`config.mk`:
```
export PLATFORM = ihp-sg13g2
export DESIGN_NAME = fifo_arbiter_ctrl
export DESIGN_NICKNAME = d
export VERILOG_FILES = /design/src/rtl/fifo_arbiter_ctrl.sv
export SDC_FILE = /design/constraint.sdc
export NUM_CORES = 1
export LEC_CHECK = 0
export BUFFER_PORTS_ARGS = -buffer_cell sg13g2_buf_2
export CORE_MARGIN = 20
export CORE_UTILIZATION = 40
export DETAILED_ROUTE_END_ITERATION = 12
export HOLD_SLACK_MARGIN = 0.1
export PLACE_DENSITY = 0.71
export SLEW_MARGIN = 15
export SYNTH_ARGS = -nofsm -noshare
export SYNTH_HDL_FRONTEND = slang
export SYNTH_SLANG_ARGS = --single-unit
```
`constraint.sdc`:
```
create_clock -name clk -period 1.1 [get_ports clk]
set_input_delay 0.22 -clock clk [delete_from_list [all_inputs] [get_ports clk]]
set_output_delay 0.22 -clock clk [all_outputs]
set_load 0.01 [all_outputs]
```
`src/rtl/fifo_arbiter_ctrl.sv`:
```
// Four-into-one FIFO drain controller: threshold configuration, state sequencing
// and a round-robin arbiter with back-pressure on the sink's almost_full.
module fifo_arbiter_ctrl #(
  parameter int DATA_WIDTH   = 10,
  parameter int UMBRAL_WIDTH = 8
) (
  input  logic                    clk,
  input  logic                    reset,
  input  logic                    init,
  input  logic [UMBRAL_WIDTH-1:0] umbral_bajo_in,
  input  logic [UMBRAL_WIDTH-1:0] umbral_alto_in,
  output logic [UMBRAL_WIDTH-1:0] umbral_bajo,
  output logic [UMBRAL_WIDTH-1:0] umbral_alto,
  input  logic [3:0]              empty_in,
  input  logic [4:0]              error_in,
  input  logic [4*DATA_WIDTH-1:0] data_in,
  output logic [3:0]              pop,
  input  logic                    almost_full_out,
  output logic                    push_out,
  output logic [DATA_WIDTH-1:0]   data_out,
  output logic [2:0]              state,
  output logic                    idle,
  output logic                    error_out
);

  typedef enum logic [2:0] {
    ST_RESET  = 3'd0,
    ST_INIT   = 3'd1,
    ST_IDLE   = 3'd2,
    ST_ACTIVE = 3'd3,
    ST_ERROR  = 3'd4
  } state_t;

  state_t                  state_q, state_d;
  logic [1:0]              ptr_q, ptr_d;
  logic [1:0]              gnt_q, gnt_d;
  logic                    push_q, push_d;
  logic [DATA_WIDTH-1:0]   hold_q, hold_d;
  logic [UMBRAL_WIDTH-1:0] bajo_q, bajo_d;
  logic [UMBRAL_WIDTH-1:0] alto_q, alto_d;

  logic [DATA_WIDTH-1:0]   src_data [4];
  logic [1:0]              gnt_idx;
  logic                    gnt_found;
  logic                    grant_valid;

  generate
    for (genvar gi = 0; gi < 4; gi++) begin : g_src
      assign src_data[gi] = data_in[gi*DATA_WIDTH +: DATA_WIDTH];
    end
  endgenerate

  // First non-empty source at or after the pointer, scanning modulo 4.
  always_comb begin
    logic [1:0] cand;
    gnt_found = 1'b0;
    gnt_idx   = ptr_q;
    cand      = ptr_q;
    for (int k = 0; k < 4; k++) begin
      cand = ptr_q + 2'(k);
      if (!gnt_found && !empty_in[cand]) begin
        gnt_found = 1'b1;
        gnt_idx   = cand;
      end
    end
  end

  assign grant_valid = (state_q == ST_ACTIVE) && !almost_full_out && gnt_found;

  always_ff @(posedge clk or posedge reset) begin
    if (reset) begin
      state_q <= ST_RESET;
    end else begin
      state_q <= state_d;
    end
  end

  always_comb begin
    state_d = state_q;
    case (state_q)
      ST_RESET:  if (init) state_d = ST_INIT;
      ST_INIT: begin
        if (!init) begin
          state_d = (umbral_bajo_in < umbral_alto_in) ? ST_IDLE : ST_ERROR;
        end
      end
      ST_IDLE: begin
        if (|error_in)       state_d = ST_ERROR;
        else if (init)       state_d = ST_INIT;
        else if (~&empty_in) state_d = ST_ACTIVE;
      end
      ST_ACTIVE: begin
        if (|error_in)                 state_d = ST_ERROR;
        else if (&empty_in && !push_q) state_d = ST_IDLE;
      end
      ST_ERROR:  state_d = ST_ERROR;
      default:   state_d = ST_RESET;
    endcase
  end

  always_comb begin
    pop       = grant_valid ? (4'b0001 << gnt_idx) : 4'b0000;
    idle      = (state_q == ST_IDLE);
    error_out = (state_q == ST_ERROR);
    state     = state_q;
  end

  // Pops issued before an error still complete, so push_d ignores the state change.
  always_comb begin
    push_d = grant_valid;
    gnt_d  = grant_valid ? gnt_idx : gnt_q;
    ptr_d  = grant_valid ? gnt_idx + 2'd1 : ptr_q;
    hold_d = push_q ? src_data[gnt_q] : hold_q;
    bajo_d = (state_q == ST_INIT) ? umbral_bajo_in : bajo_q;
    alto_d = (state_q == ST_INIT) ? umbral_alto_in : alto_q;
  end

  always_ff @(posedge clk or posedge reset) begin
    if (reset) begin
      ptr_q  <= 2'd0;
      gnt_q  <= 2'd0;
      push_q <= 1'b0;
      hold_q <= '0;
      bajo_q <= '0;
      alto_q <= '0;
    end else begin
      ptr_q  <= ptr_d;
      gnt_q  <= gnt_d;
      push_q <= push_d;
      hold_q <= hold_d;
      bajo_q <= bajo_d;
      alto_q <= alto_d;
    end
  end

  // Source read data arrives the cycle after the pop, so it is forwarded
  // during the push cycle and held in hold_q afterwards.
  assign push_out    = push_q;
  assign data_out    = push_q ? src_data[gnt_q] : hold_q;
  assign umbral_bajo = bajo_q;
  assign umbral_alto = alto_q;

endmodule
```
---- Word level (Yosys, flattened, before mapping) ----
Cells that the tools add are included.
storage, ports and cells
  output and inout bits ................... 36
  bits of input ports ..................... 69
  flip-flop bits (word level) ............. 34
cells by class
  bitwise gates (word level) .............. 1
  reduce and logical (&&, ||, !) cells .... 17
  equal/unequal tests ..................... 8
  mux-type cells .......................... 29
  add/sub/neg operators ................... 4
  magnitude comparators ................... 6
  shifts and indexed selects .............. 1
operator list
  operator               count
  $mux W10               3
  $mux W3                8
  $bmux W10 S2           1
  $pmux W3 S5            1
  $lt A2 B3 Y1 const B   4
  $bmux W1 S2            4
  $lt A8 B8 Y1           1
  $mux W1                8
  $reduce_and A4 Y1      2
  $logic_not A1 Y1       7
  $eq A3 B2 Y1 const B   2
  $logic_and A1 B1 Y1    6
  $mux W2                3
  $reduce_or A5 Y1       1
  $add A2 B1 Y2 const B  2
  $add A2 B2 Y2 const B  2
  $mux W4                1
  $ne A2 B2 Y1 const B   2
  $ne A4 B4 Y1 const B   1
  $shl A1 B2 Y4 const A  1
  $eq A3 B1 Y1 const B   1
  $eq A3 B3 Y1 const B   1
  $ge A3 B3 Y1 const B   1
  $logic_not A3 Y1       1
  other kinds (2)        2

---- Longest topological paths before layout ----
Gate-level depths: netlist of run 1.
  word-level depth ........................ 14
  depth in mapped cells ................... 6
  depth with buffers taken out ............ 5

---- Worst setup path after synthesis of run 1 ----
OpenSTA, ideal clock, no wires.
  path kind ............................... register to output
  from .................................... register state_q[1] (netlist: state[1])
  to ...................................... output port pop[3]
  slack ................................... 77 ps
  stages on the path, launching flop included .. 6
  path buffers ............................ 1
  data required time ...................... 880 ps
  data arrival time ....................... 803 ps
  path through ............................ dfrbpq_1 -> nor2b_2 -> nand4_1 -> buf_4 -> nor2_2 -> and2_1
between the ends
  cells in the longest elaborated chain, start to end .. 4
ends and longest elaborated chain
  item                              line  source
  start: declaration                34    state_t state_q, state_d;
  start signal: assignment          74    state_q <= state_d;
  $eq A3 B2 Y1                      68    assign grant_valid = (state_q == ST_ACTIVE) && !almost_full_out && gnt_found;
  $logic_and A1 B1 Y1 (2 in a row)  68
  $mux W4                           102   pop = grant_valid ? (4'b0001 << gnt_idx) : 4'b0000;
  end: declaration                  17    output logic [3:0] pop,
Every way passes these cells.

---- Worst setup path after layout of run 1 ----
  from .................................... register ptr_q[0]
  to ...................................... output port pop[1]
between the ends
  cells in the longest elaborated chain, start to end .. 14
  elaborated cells on any way between the ends .. 29
  classes of those cells .................. 3 x add/sub; 1 x shift; 16 x mux; 9 x reduce/logical
ends and longest elaborated chain
  item                                                  line     source
  start: declaration                                    35       logic [1:0] ptr_q, ptr_d;
  start signal: assignment                              127      ptr_q <= ptr_d;
  $add A2 B1 Y2                                         60       cand = ptr_q + 2'(k);
  $bmux W1 S2                                           61       if (!gnt_found && !empty_in[cand]) begin
  $mux W1 (implied by the code)                         61
  $logic_not A1 Y1                                      61
  $logic_and A1 B1 Y1                                   61
  $mux W1                                               61
  $logic_not A1 Y1                                      61
  $logic_and A1 B1 Y1                                   61
  $mux W1                                               61
  $logic_not A1 Y1                                      61
  $logic_and A1 B1 Y1                                   61
  $mux W2 or $mux W1 (tied branches)                    61
  $shl A1 B2 Y4 or $logic_and A1 B1 Y1 (tied branches)  102, 68
  $mux W4 *                                             102
Every way passes the cells marked *; elsewhere a longest branch is shown, timed or not. The select of a mux whose other input is x is not followed.

==> results of run 1 <==
-- repair_timing --
item | 4_1_cts | 5_1_grt
resized for setup | 10 | 6
endpoints found under the hold margin | 0 | 0
pin swaps | 8 | 6
setup buffers | 18 | 7
endpoints found under the setup margin | 15 | 23
-- how the worst max path moves through the flow --
stage | start | to | slack, ns | cells past startpoint
floorplan | reset | gnt_q[0] | 0.08 | 1
detailed placement | empty_in[3] | pop[2] | -0.08 | 6
global route | ptr_q[0] | pop[1] | -0.27 | 7
global placement | empty_in[3] | pop[2] | -0.05 | 6
finish | ptr_q[0] | pop[1] | -0.20 | 7
CTS | state[1] | pop[2] | -0.16 | 6
-- cell type report --
type                       instances  area share [%]
clock inverter                     6           0.665
inverter                          15            1.81
sequential                        34            34.1
multi-input combinational        102            31.8
clock buffer                       9            2.66
timing repair buffer             160            29.0
-- registers in the layout, summed over array words and instances, names as in the netlist --
name         cells
push_out         1
umbral_bajo      8
state            3
ptr_q            2
gnt_q            2
hold_q          10
umbral_alto      8
-- power breakdown --
| group | switching [mW] | internal [mW] | total [mW] |
|---|---|---|---|
| Sequential | 0.184 | 2.43 | 2.61 |
| Combinational | 0.802 | 1.20 | 2.00 |
| Clock | 0.298 | 0.316 | 0.614 |
-- cell usage after synthesis (2+ instances only) --
library cell	instances
inv_1	14
nor2_2	2
nor3_1	6
a21o_1	3
a221oi_1	4
dfrbpq_1	34
nand2b_1	4
mux4_1	10
nand3b_1	2
buf_1	2
o21ai_1	10
nor2b_1	5
nand4_1	2
nor2_1	4
nor3_2	2
nand3_1	3
nand2_1	3
buf_4	2
a21oi_1	4
and2_1	3
mux2_1	26
-- routing by layer --
layer	GRT usage (%)	wire length [um]	up-vias
Metal1	-	-	945
Metal2	16.1	4330	771
Metal3	12.1	4280	39
Metal4	0	159	0
Metal5	0	0	-
-- cell families after synthesis --
logic type	count (synthesis)	synth area share, %
buffers and inverters	20	4.60
AND/OR/NAND/NOR	43	12.7
multiplexers	37	26.0
AO/OA/AOI/OAI	22	6.98
flip-flops	34	49.7
==> results.txt, run 1 <==
----------------------------------------------------
[Global routing]
  Vias in the first global route ... 1,901
  GRT Util Overall ... 6.93%
  Maximum number of pins on one net before global-route repair ... 9
  First-pass GRT wire length ... 13,000 um
  Number of antenna violations at the first check in global routing ... 0
  Overflow left after global routing ... 0

[Place]
  Last weighted congestion value of the routability-driven placer ... 0.602
  Number of buffers inserted by port buffering ... 104
  DP Wirelength ... 6980 um
  DP Area ... 4520 um2
  Worst slack at placement ... -0.0794 ns
  Number of instances in the placed design ... 288

[Worst setup path]
  Type of destination of the critical path ... primary output
  Critical path's largest stage delay ... 0.22 ns
  Data arrival at the endpoint of the critical path ... 1.08 ns
  Critical register-to-register path endpoint ... gnt_q[1]
  Bufs and invs on worst path ... 3
  WS Path Type ... reg2out
  Largest fanout on the critical path ... 5
  R2R Path Start ... ptr_q[0]
  Setup slack of the most critical reg-to-reg path ... -0.19 ns
  Cell with the biggest individual delay on the critical path ... dfrbpq_2
  Critical path's top delay family ... buffers and inverters
  Data required time of the critical path ... 0.88 ns
  Cells along the critical path ... nor2_2 -> buf_1 -> o21ai_1 -> o21ai_1 -> buf_1 -> nor3_2 -> buf_2
  Crit path launch type ... flop
  Number of cells on the worst reg-to-reg path ... 11

[Flow run]
  Total of max-cap violations ... 0

[Synthesis]
  Fraction of the yosys area taken by sequential cells ... 49.7%
  Distinct cell type count after synthesis ... 32
  Cell type contributing the most total cell area after synthesis ... dfrbpq_1
  Count of synthesis-stage warnings from yosys ... 1
  Average cell area after synthesis ... 21.5 um2
  Most used flip-flop cell after synthesis ... dfrbpq_1
  Synthesized net count ... 225
  Number of storage elements in the synthesis netlist ... 34
  Mapped Area ... 3350 um2
  Cell count after synthesis ... 156
  Area fraction of the dominant cell type after synthesis ... 49.7%
  Cell types with the largest area share after synthesis ... dfrbpq_1 (50%), mux2_1 (14%), mux4_1 (11%)

[Floorplan]
  FP Rows ... 23
  Width of the die ... 132 um
  Effective utilization at floorplan ... 42.3%
  Core region area ... 7930 um2
  Die Y ... 132 um
  Floorplan die area ... 17,300 um2
  Number of tapcells ... 0
  Number of placed I/O pins ... 105

[STA]
  Fin Clk Skew ... 0.00310 ns
  Final clock period utilization by the worst path ... 118%
  Highest Clock Rate ... 771 MHz
  Measured slew at the worst slew-check pin ... 0.189 ns
  Relative slew slack ... 92.5%
  Final setup fails ... 15
  Pins over their fanout limit ... 0
  RSZ-0062 raised after global routing ... true
  Fin. max-slew vios ... 0
  Final sum of negative setup slack ... -1.82 ns
  Worst setup slack after layout ... -0.196 ns
  Final Hold Fails ... 0
  Minimum period implied by the final worst setup slack ... 1.30 ns
  Final hold slack ... 0.199 ns

[Final layout]
  Multi-input logic area ... 1560 um2
  Nets@finish ... 391
  Number of filler cells placed in the layout ... 395
  Sequential cell area ... 1670 um2
  Commonest non-fill, non-tap cell in the layout ... buf_2
  Syn-to-layout area delta ... 46.4%
  Number of diodes ... 0
  Ratio of cells with drive above 1 in the final layout ... 45.4%
  Cell Count, Final, Fillers Out ... 326
  Most frequent cells in the layout ... buf_2 (117), buf_1 (40), dfrbpq_1 (30), mux2_1 (26), inv_1 (19)
  Final instance area ... 4910 um2
  Final Core Density ... 61.9%

[Power and ir drop]
  Total power draw ... 5.23 mW
  Maximum vdd ir drop ... 6.32 mV
  Static Leakage ... 227 nW
  Power Density ... 1070 nW/um2

[Clock network]
  CTS clk-pin slew, worst paths ... 0.04 ns
  Number of sinks driven by the clock tree ... 34
  CTS tree ... done
  Cell at the root of the clock tree ... buf_4
  Skew-Pair Late Insertion Delay ... 0.22 ns
  Quantity of hold-fixing buffers added after cts ... 0
  # H-tree levels ... 3
  Num CTS Buffers ... 9
  Max Buffers Root-to-Sink ... 2

[Routing]
  Total via count in the routed design ... 1,755
  Routed WL ... 8770 um
  DRT antenna net count ... 0
  DR DRC count ... 0
  DRT iter0 DRCs ... 93
  Avg WL per Cell ... 26.9 um
  Average via count per standard cell ... 5.38
  Total iterations of the first detailed-routing run ... 4

[Min path]
  Origin of the worst min-delay path ... umbral_bajo_in[2]
  Hold Path End ... umbral_bajo[2]
  Hold Path Class ... in2reg
  Number of cells on the worst hold path ... 2

[Run status]
  Violations in the final reports ... setup timing
  Outcome ... finished with violations

----------------------------------------------------
No activity file was read; power rests on OpenSTA's default activity.
==> run 2: changes to the inputs <==
PLACE_DENSITY = 0.77   (was 0.71)
SLEW_MARGIN = default   (was 15)
==> results.txt, run 2 (same netlist as run 1, synthesis figures left out) <==
----------------------------------------------------
[Power and ir drop]
  Total power draw ... 5.20 mW
  Power Density ... 1070 nW/um2
  Static Leakage ... 229 nW
  Maximum vdd ir drop ... 9.19 mV

[Worst setup path]
  Most prevalent standard cell on the critical path ... buf_2
  Cells along the critical path ... nand3_1 -> nand3_1 -> o21ai_1 -> buf_2 -> buf_2 -> nor3_2 -> buf_2
  WS Path Type ... reg2out
  Critical path's largest stage delay ... 0.23 ns
  Crit path launch type ... flop
  Largest fanout on the critical path ... 5
  Data required time of the critical path ... 0.88 ns
  Cell with the biggest individual delay on the critical path ... dfrbpq_2
  Type of destination of the critical path ... primary output
  Data arrival at the endpoint of the critical path ... 1.07 ns

[Global routing]
  Overflow left after global routing ... 0
  Metal3 Use GR ... 11.6%
  Vias in the first global route ... 1,844
  Number of antenna violations at the first check in global routing ... 0
  GRT Util Overall ... 6.74%
  Metal4 Resource Use GR ... 0%
  Maximum number of pins on one net before global-route repair ... 9
  Busiest metal layer after global routing ... Metal2
  First-pass GRT wire length ... 12,400 um
  Metal2 Resource Use GR ... 15.9%

[Floorplan]
  Number of placed I/O pins ... 105
  FP Rows ... 23
  Die Y ... 132 um
  Core region area ... 7930 um2
  Floorplan die area ... 17,300 um2
  Width of the die ... 132 um
  Number of tapcells ... 0
  Effective utilization at floorplan ... 42.3%

[Final layout]
  Syn-to-layout area delta ... 44.4%
  Number of diodes ... 0
  Flip-flop count of the largest register, all copies and words added ... 10
  Cell Count, Final, Fillers Out ... 317
  Register name with the most flops ... hold_q
  Nets@finish ... 382
  Number of filler cells placed in the layout ... 407
  Commonest non-fill, non-tap cell in the layout ... buf_2
  Most frequent cells in the layout ... buf_2 (113), buf_1 (34), dfrbpq_1 (31), mux2_1 (26), inv_1 (20)
  Ratio of cells with drive above 1 in the final layout ... 45.7%

[Clock network]
  Number of sinks driven by the clock tree ... 34
  Cell at the root of the clock tree ... buf_4
  Quantity of hold-fixing buffers added after cts ... 0
  CTS clk-pin slew, worst paths ... 0.04 ns
  # H-tree levels ... 3
  Skew-Pair Late Insertion Delay ... 0.23 ns
  Num CTS Buffers ... 9
  CTS tree ... done
  Max Buffers Root-to-Sink ... 2

[STA]
  Final Hold Fails ... 0
  Highest Clock Rate ... 773 MHz
  Final hold slack ... 0.191 ns
  RSZ-0062 raised after global routing ... true
  Final setup fails ... 14
  Measured slew at the worst slew-check pin ... 0.229 ns
  Final clock period utilization by the worst path ... 118%
  Fin. max-slew vios ... 0
  Final sum of negative setup slack ... -1.55 ns
  Fin Clk Skew ... 0.00550 ns
  Minimum period implied by the final worst setup slack ... 1.29 ns
  Pins over their fanout limit ... 0
  Worst setup slack after layout ... -0.194 ns
  Relative slew slack ... 90.9%

[Routing]
  DRT iter0 DRCs ... 101
  DRT antenna net count ... 0
  Total via count in the routed design ... 1,680
  Total iterations of the first detailed-routing run ... 4
  Routed WL ... 8380 um
  Avg WL per Cell ... 26.4 um
  Average via count per standard cell ... 5.30
  DR DRC count ... 0

[Flow run]
  Total of max-cap violations ... 0

[Run status]
  Violations in the final reports ... setup timing
  Outcome ... finished with violations

[Place]
  Number of instances in the placed design ... 288
  Worst slack at placement ... -0.0705 ns
  DP Wirelength ... 6830 um
  Number of buffers inserted by port buffering ... 104
  Last weighted congestion value of the routability-driven placer ... 0.614

[Min path]
  Hold Path Class ... in2reg

----------------------------------------------------
==> run 2: cell count changes in the layout (fill, tap and decap cells not counted) <==
cell	before	now
buf_1	40	34
buf_2	117	113
buf_4	9	11
buf_8	3	2
dfrbpq_1	30	31
dfrbpq_2	4	3
inv_1	19	20
inv_2	1	0
nor2_1	2	1
nor2_2	4	5
nor3_1	4	3
nor3_2	4	5
==> run 2: final cells by class <==
class	count	area, um2	area share (%)
sequential	34	1670	34.5
clock inverter	6	32.7	0.675
timing repair buffer	151	1350	27.8
inverter	15	87.1	1.80
multi-input combinational	102	1570	32.5
clock buffer	9	131	2.70
==> run 2: worst paths after layout <==
kind | startpoint | end | slack (ns) | cells past startpoint
hold reg to reg | umbral_alto[6] | umbral_alto[6] | 0.32 | 1
max in group asynchronous | reset | umbral_alto[7] | 0.50 | 3
setup reg to reg | ptr_q[0] | gnt_q[1] | 0.08 | 8
hold / removal | umbral_alto_in[4] | umbral_alto[4] | 0.19 | 2
setup / recovery | ptr_q[0] | pop[1] | -0.19 | 7
min in group asynchronous | reset | hold_q[5] | 0.32 | 2
==> run 2: routing by layer <==
| layer | part of all wire [%] | vias to the layer above | routed length, um |
|---|---|---|---|
| Metal5 | 0.048 | - | 4 |
| Metal4 | 1.4 | 2 | 120 |
| Metal3 | 48 | 26 | 4030 |
| Metal2 | 50 | 724 | 4230 |
| Metal1 | - | 928 | - |
==> run 2: critical path, delay by kind of cell (launching register included) <==
family	cells	cell delay [ns]
flip-flops	1	0.23
AO/OA/AOI/OAI	1	0.05
AND/OR/NAND/NOR	3	0.29
buffers and inverters	3	0.29
==> run 2: power by group <==
group	total (mW)	internal [mW]	switching [mW]
clock	0.621	0.316	0.305
combinational	1.96	1.18	0.782
sequential	2.61	2.43	0.186
total	5.20	3.92	1.27
==> run 2: what timing repair did <==
item | 4_1_cts | 5_1_grt
resized for setup | 9 | 10
pin swaps | 9 | 7
cloned | 0 | 0
setup endpoints to repair | 23 | 24
setup buffers | 8 | 9
==> run 2: through the flow <==
stage	area [um2]	util (%)
after global routing	4840	61.1
final	4840	61.1
after floorplan	3350	-
after CTS	4750	59.9
after global placement	4490	56.6
after detailed placement	4500	56.7
==> run 3: changes to the inputs <==
RECOVER_POWER = 100   (was default)
==> results.txt, run 3 (same netlist as run 1, synthesis figures left out) <==
----------------------------------------------------
[Global routing]
  Metal2 Resource Use GR ... 15.9%
  Metal4 Resource Use GR ... 0%
  Maximum number of pins on one net before global-route repair ... 9
  Number of antenna violations at the first check in global routing ... 0
  Vias in the first global route ... 1,844
  Busiest metal layer after global routing ... Metal2
  Metal3 Use GR ... 11.6%
  GRT Util Overall ... 6.74%
  First-pass GRT wire length ... 12,400 um
  Overflow left after global routing ... 0

[Worst setup path]
  Critical path's top delay family ... simple AND/OR/NAND/NOR gates
  Cell with the biggest individual delay on the critical path ... dfrbpq_2
  Critical register-to-register path endpoint ... gnt_q[1]
  Crit path launch type ... flop
  WS Path Type ... reg2out
  Bufs and invs on worst path ... 3
  R2R Path Start ... ptr_q[0]
  Type of destination of the critical path ... primary output
  Data required time of the critical path ... 0.88 ns
  Critical path's largest stage delay ... 0.23 ns
  Data arrival at the endpoint of the critical path ... 1.07 ns
  Cells along the critical path ... nand3_1 -> nand3_1 -> o21ai_1 -> buf_2 -> buf_2 -> nor3_2 -> buf_2
  Most prevalent standard cell on the critical path ... buf_2
  Largest fanout on the critical path ... 5
  Number of cells on the worst reg-to-reg path ... 8
  Setup slack of the most critical reg-to-reg path ... 0.08 ns

[Place]
  Number of buffers inserted by port buffering ... 104
  DP Wirelength ... 6830 um
  DP Area ... 4500 um2
  Worst slack at placement ... -0.0705 ns
  Last weighted congestion value of the routability-driven placer ... 0.614

[STA]
  Final Hold Fails ... 0
  Final sum of negative setup slack ... -1.87 ns
  Highest Clock Rate ... 774 MHz
  Final setup fails ... 14
  Final clock period utilization by the worst path ... 117%
  Worst setup slack after layout ... -0.192 ns
  Minimum period implied by the final worst setup slack ... 1.29 ns
  Fin Clk Skew ... 0.00526 ns
  Relative slew slack ... 90.9%
  RSZ-0062 raised after global routing ... true
  Pins over their fanout limit ... 0
  Fin. max-slew vios ... 0
  Measured slew at the worst slew-check pin ... 0.229 ns

[Floorplan]
  Number of placed I/O pins ... 105
  Core region area ... 7930 um2
  Effective utilization at floorplan ... 42.3%
  Floorplan die area ... 17,300 um2
  Number of tapcells ... 0
  Width of the die ... 132 um
  FP Rows ... 23
  Die Y ... 132 um

[Power and ir drop]
  Total power draw ... 5.12 mW
  Power Density ... 1070 nW/um2
  Maximum vdd ir drop ... 9.44 mV
  Static Leakage ... 229 nW

[Min path]
  Hold Path End ... umbral_alto[4]
  Origin of the worst min-delay path ... umbral_alto_in[4]
  Number of cells on the worst hold path ... 2
  Hold Path Class ... in2reg

[Final layout]
  Nets@finish ... 382
  Sequential cell area ... 1670 um2
  Flip-flop count of the largest register, all copies and words added ... 10
  Commonest non-fill, non-tap cell in the layout ... buf_2
  Number of diodes ... 0
  Most frequent cells in the layout ... buf_2 (96), buf_1 (52), dfrbpq_1 (32), mux2_1 (26), inv_1 (20)
  Syn-to-layout area delta ... 43.2%
  Ratio of cells with drive above 1 in the final layout ... 39.7%
  Number of filler cells placed in the layout ... 414
  Multi-input logic area ... 1570 um2
  Register name with the most flops ... hold_q
  Final Core Density ... 60.5%
  Final instance area ... 4800 um2

[Clock network]
  Quantity of hold-fixing buffers added after cts ... 0
  Skew-Pair Late Insertion Delay ... 0.23 ns
  # H-tree levels ... 3
  Cell at the root of the clock tree ... buf_4
  Num CTS Buffers ... 9
  CTS tree ... done
  Max Buffers Root-to-Sink ... 2
  Number of sinks driven by the clock tree ... 34
  CTS clk-pin slew, worst paths ... 0.04 ns

[Routing]
  Total length of routed Metal4 wires ... 141 um
  DRT antenna net count ... 0
  WL Metal3 ... 4010 um
  DR DRC count ... 0
  DRT iter0 DRCs ... 96
  Routed WL ... 8350 um
  Total iterations of the first detailed-routing run ... 4
  Post-route Metal2 wirelength ... 4200 um
  Total via count in the routed design ... 1,682
  Average via count per standard cell ... 5.31
  Avg WL per Cell ... 26.4 um

[Run status]
  Violations in the final reports ... setup timing
  Outcome ... finished with violations

[Flow run]
  Total of max-cap violations ... 0

----------------------------------------------------
[run 3: cell types whose count changed in the layout (fill, tap and decap cells not counted)]
cell / before / now
buf_1: 34 / 52
buf_2: 113 / 96
buf_4: 11 / 10
dfrbpq_1: 31 / 32
dfrbpq_2: 3 / 2
[run 3: worst max path at each step]
stage | depth (start not counted) | from | endpoint
after global placement | 6 | empty_in[3] | pop[2]
final | 7 | ptr_q[0] | pop[1]
after detailed placement | 7 | empty_in[3] | pop[0]
after floorplan | 1 | reset | gnt_q[0]
after global routing | 7 | state[1] | pop[0]
after CTS | 6 | ptr_q[0] | pop[0]
[run 3: layout make-up]
type,instances,share of cell area (%)
clock buffer,9,2.72
clock inverter,6,0.680
inverter,15,1.81
multi-input combinational,102,32.7
sequential,34,34.8
timing repair buffer,151,27.3
[run 3: where the power goes]
part / switching [mW] / internal (mW) / total (mW)
clock: 0.303 / 0.316 / 0.619
combinational: 0.781 / 1.11 / 1.90
sequential: 0.181 / 2.43 / 2.61
total: 1.27 / 3.86 / 5.12
[run 3: what timing repair did]
action	CTS	global route
pin swaps	9	7
setup buffers	8	9
endpoints found under the setup margin	23	24
gates resized for setup	9	10
[run 3: layer usage]
| layer | share of wire, % | vias up |
|---|---|---|
| Metal3 | 48 | 26 |
| Metal2 | 50 | 728 |
| Metal4 | 1.7 | 0 |
| Metal1 | - | 928 |
| Metal5 | 0 | - |
[run 3: per-stage QoR]
stage / hold slack [ns] / cells
5_1_grt: 0.172 / 317
3_3_place_gp: 0.308 / 287
6_report: 0.192 / 317
3_5_place_dp: 0.311 / 288
2_1_floorplan: 0.308 / 156
4_1_cts: 0.183 / 311
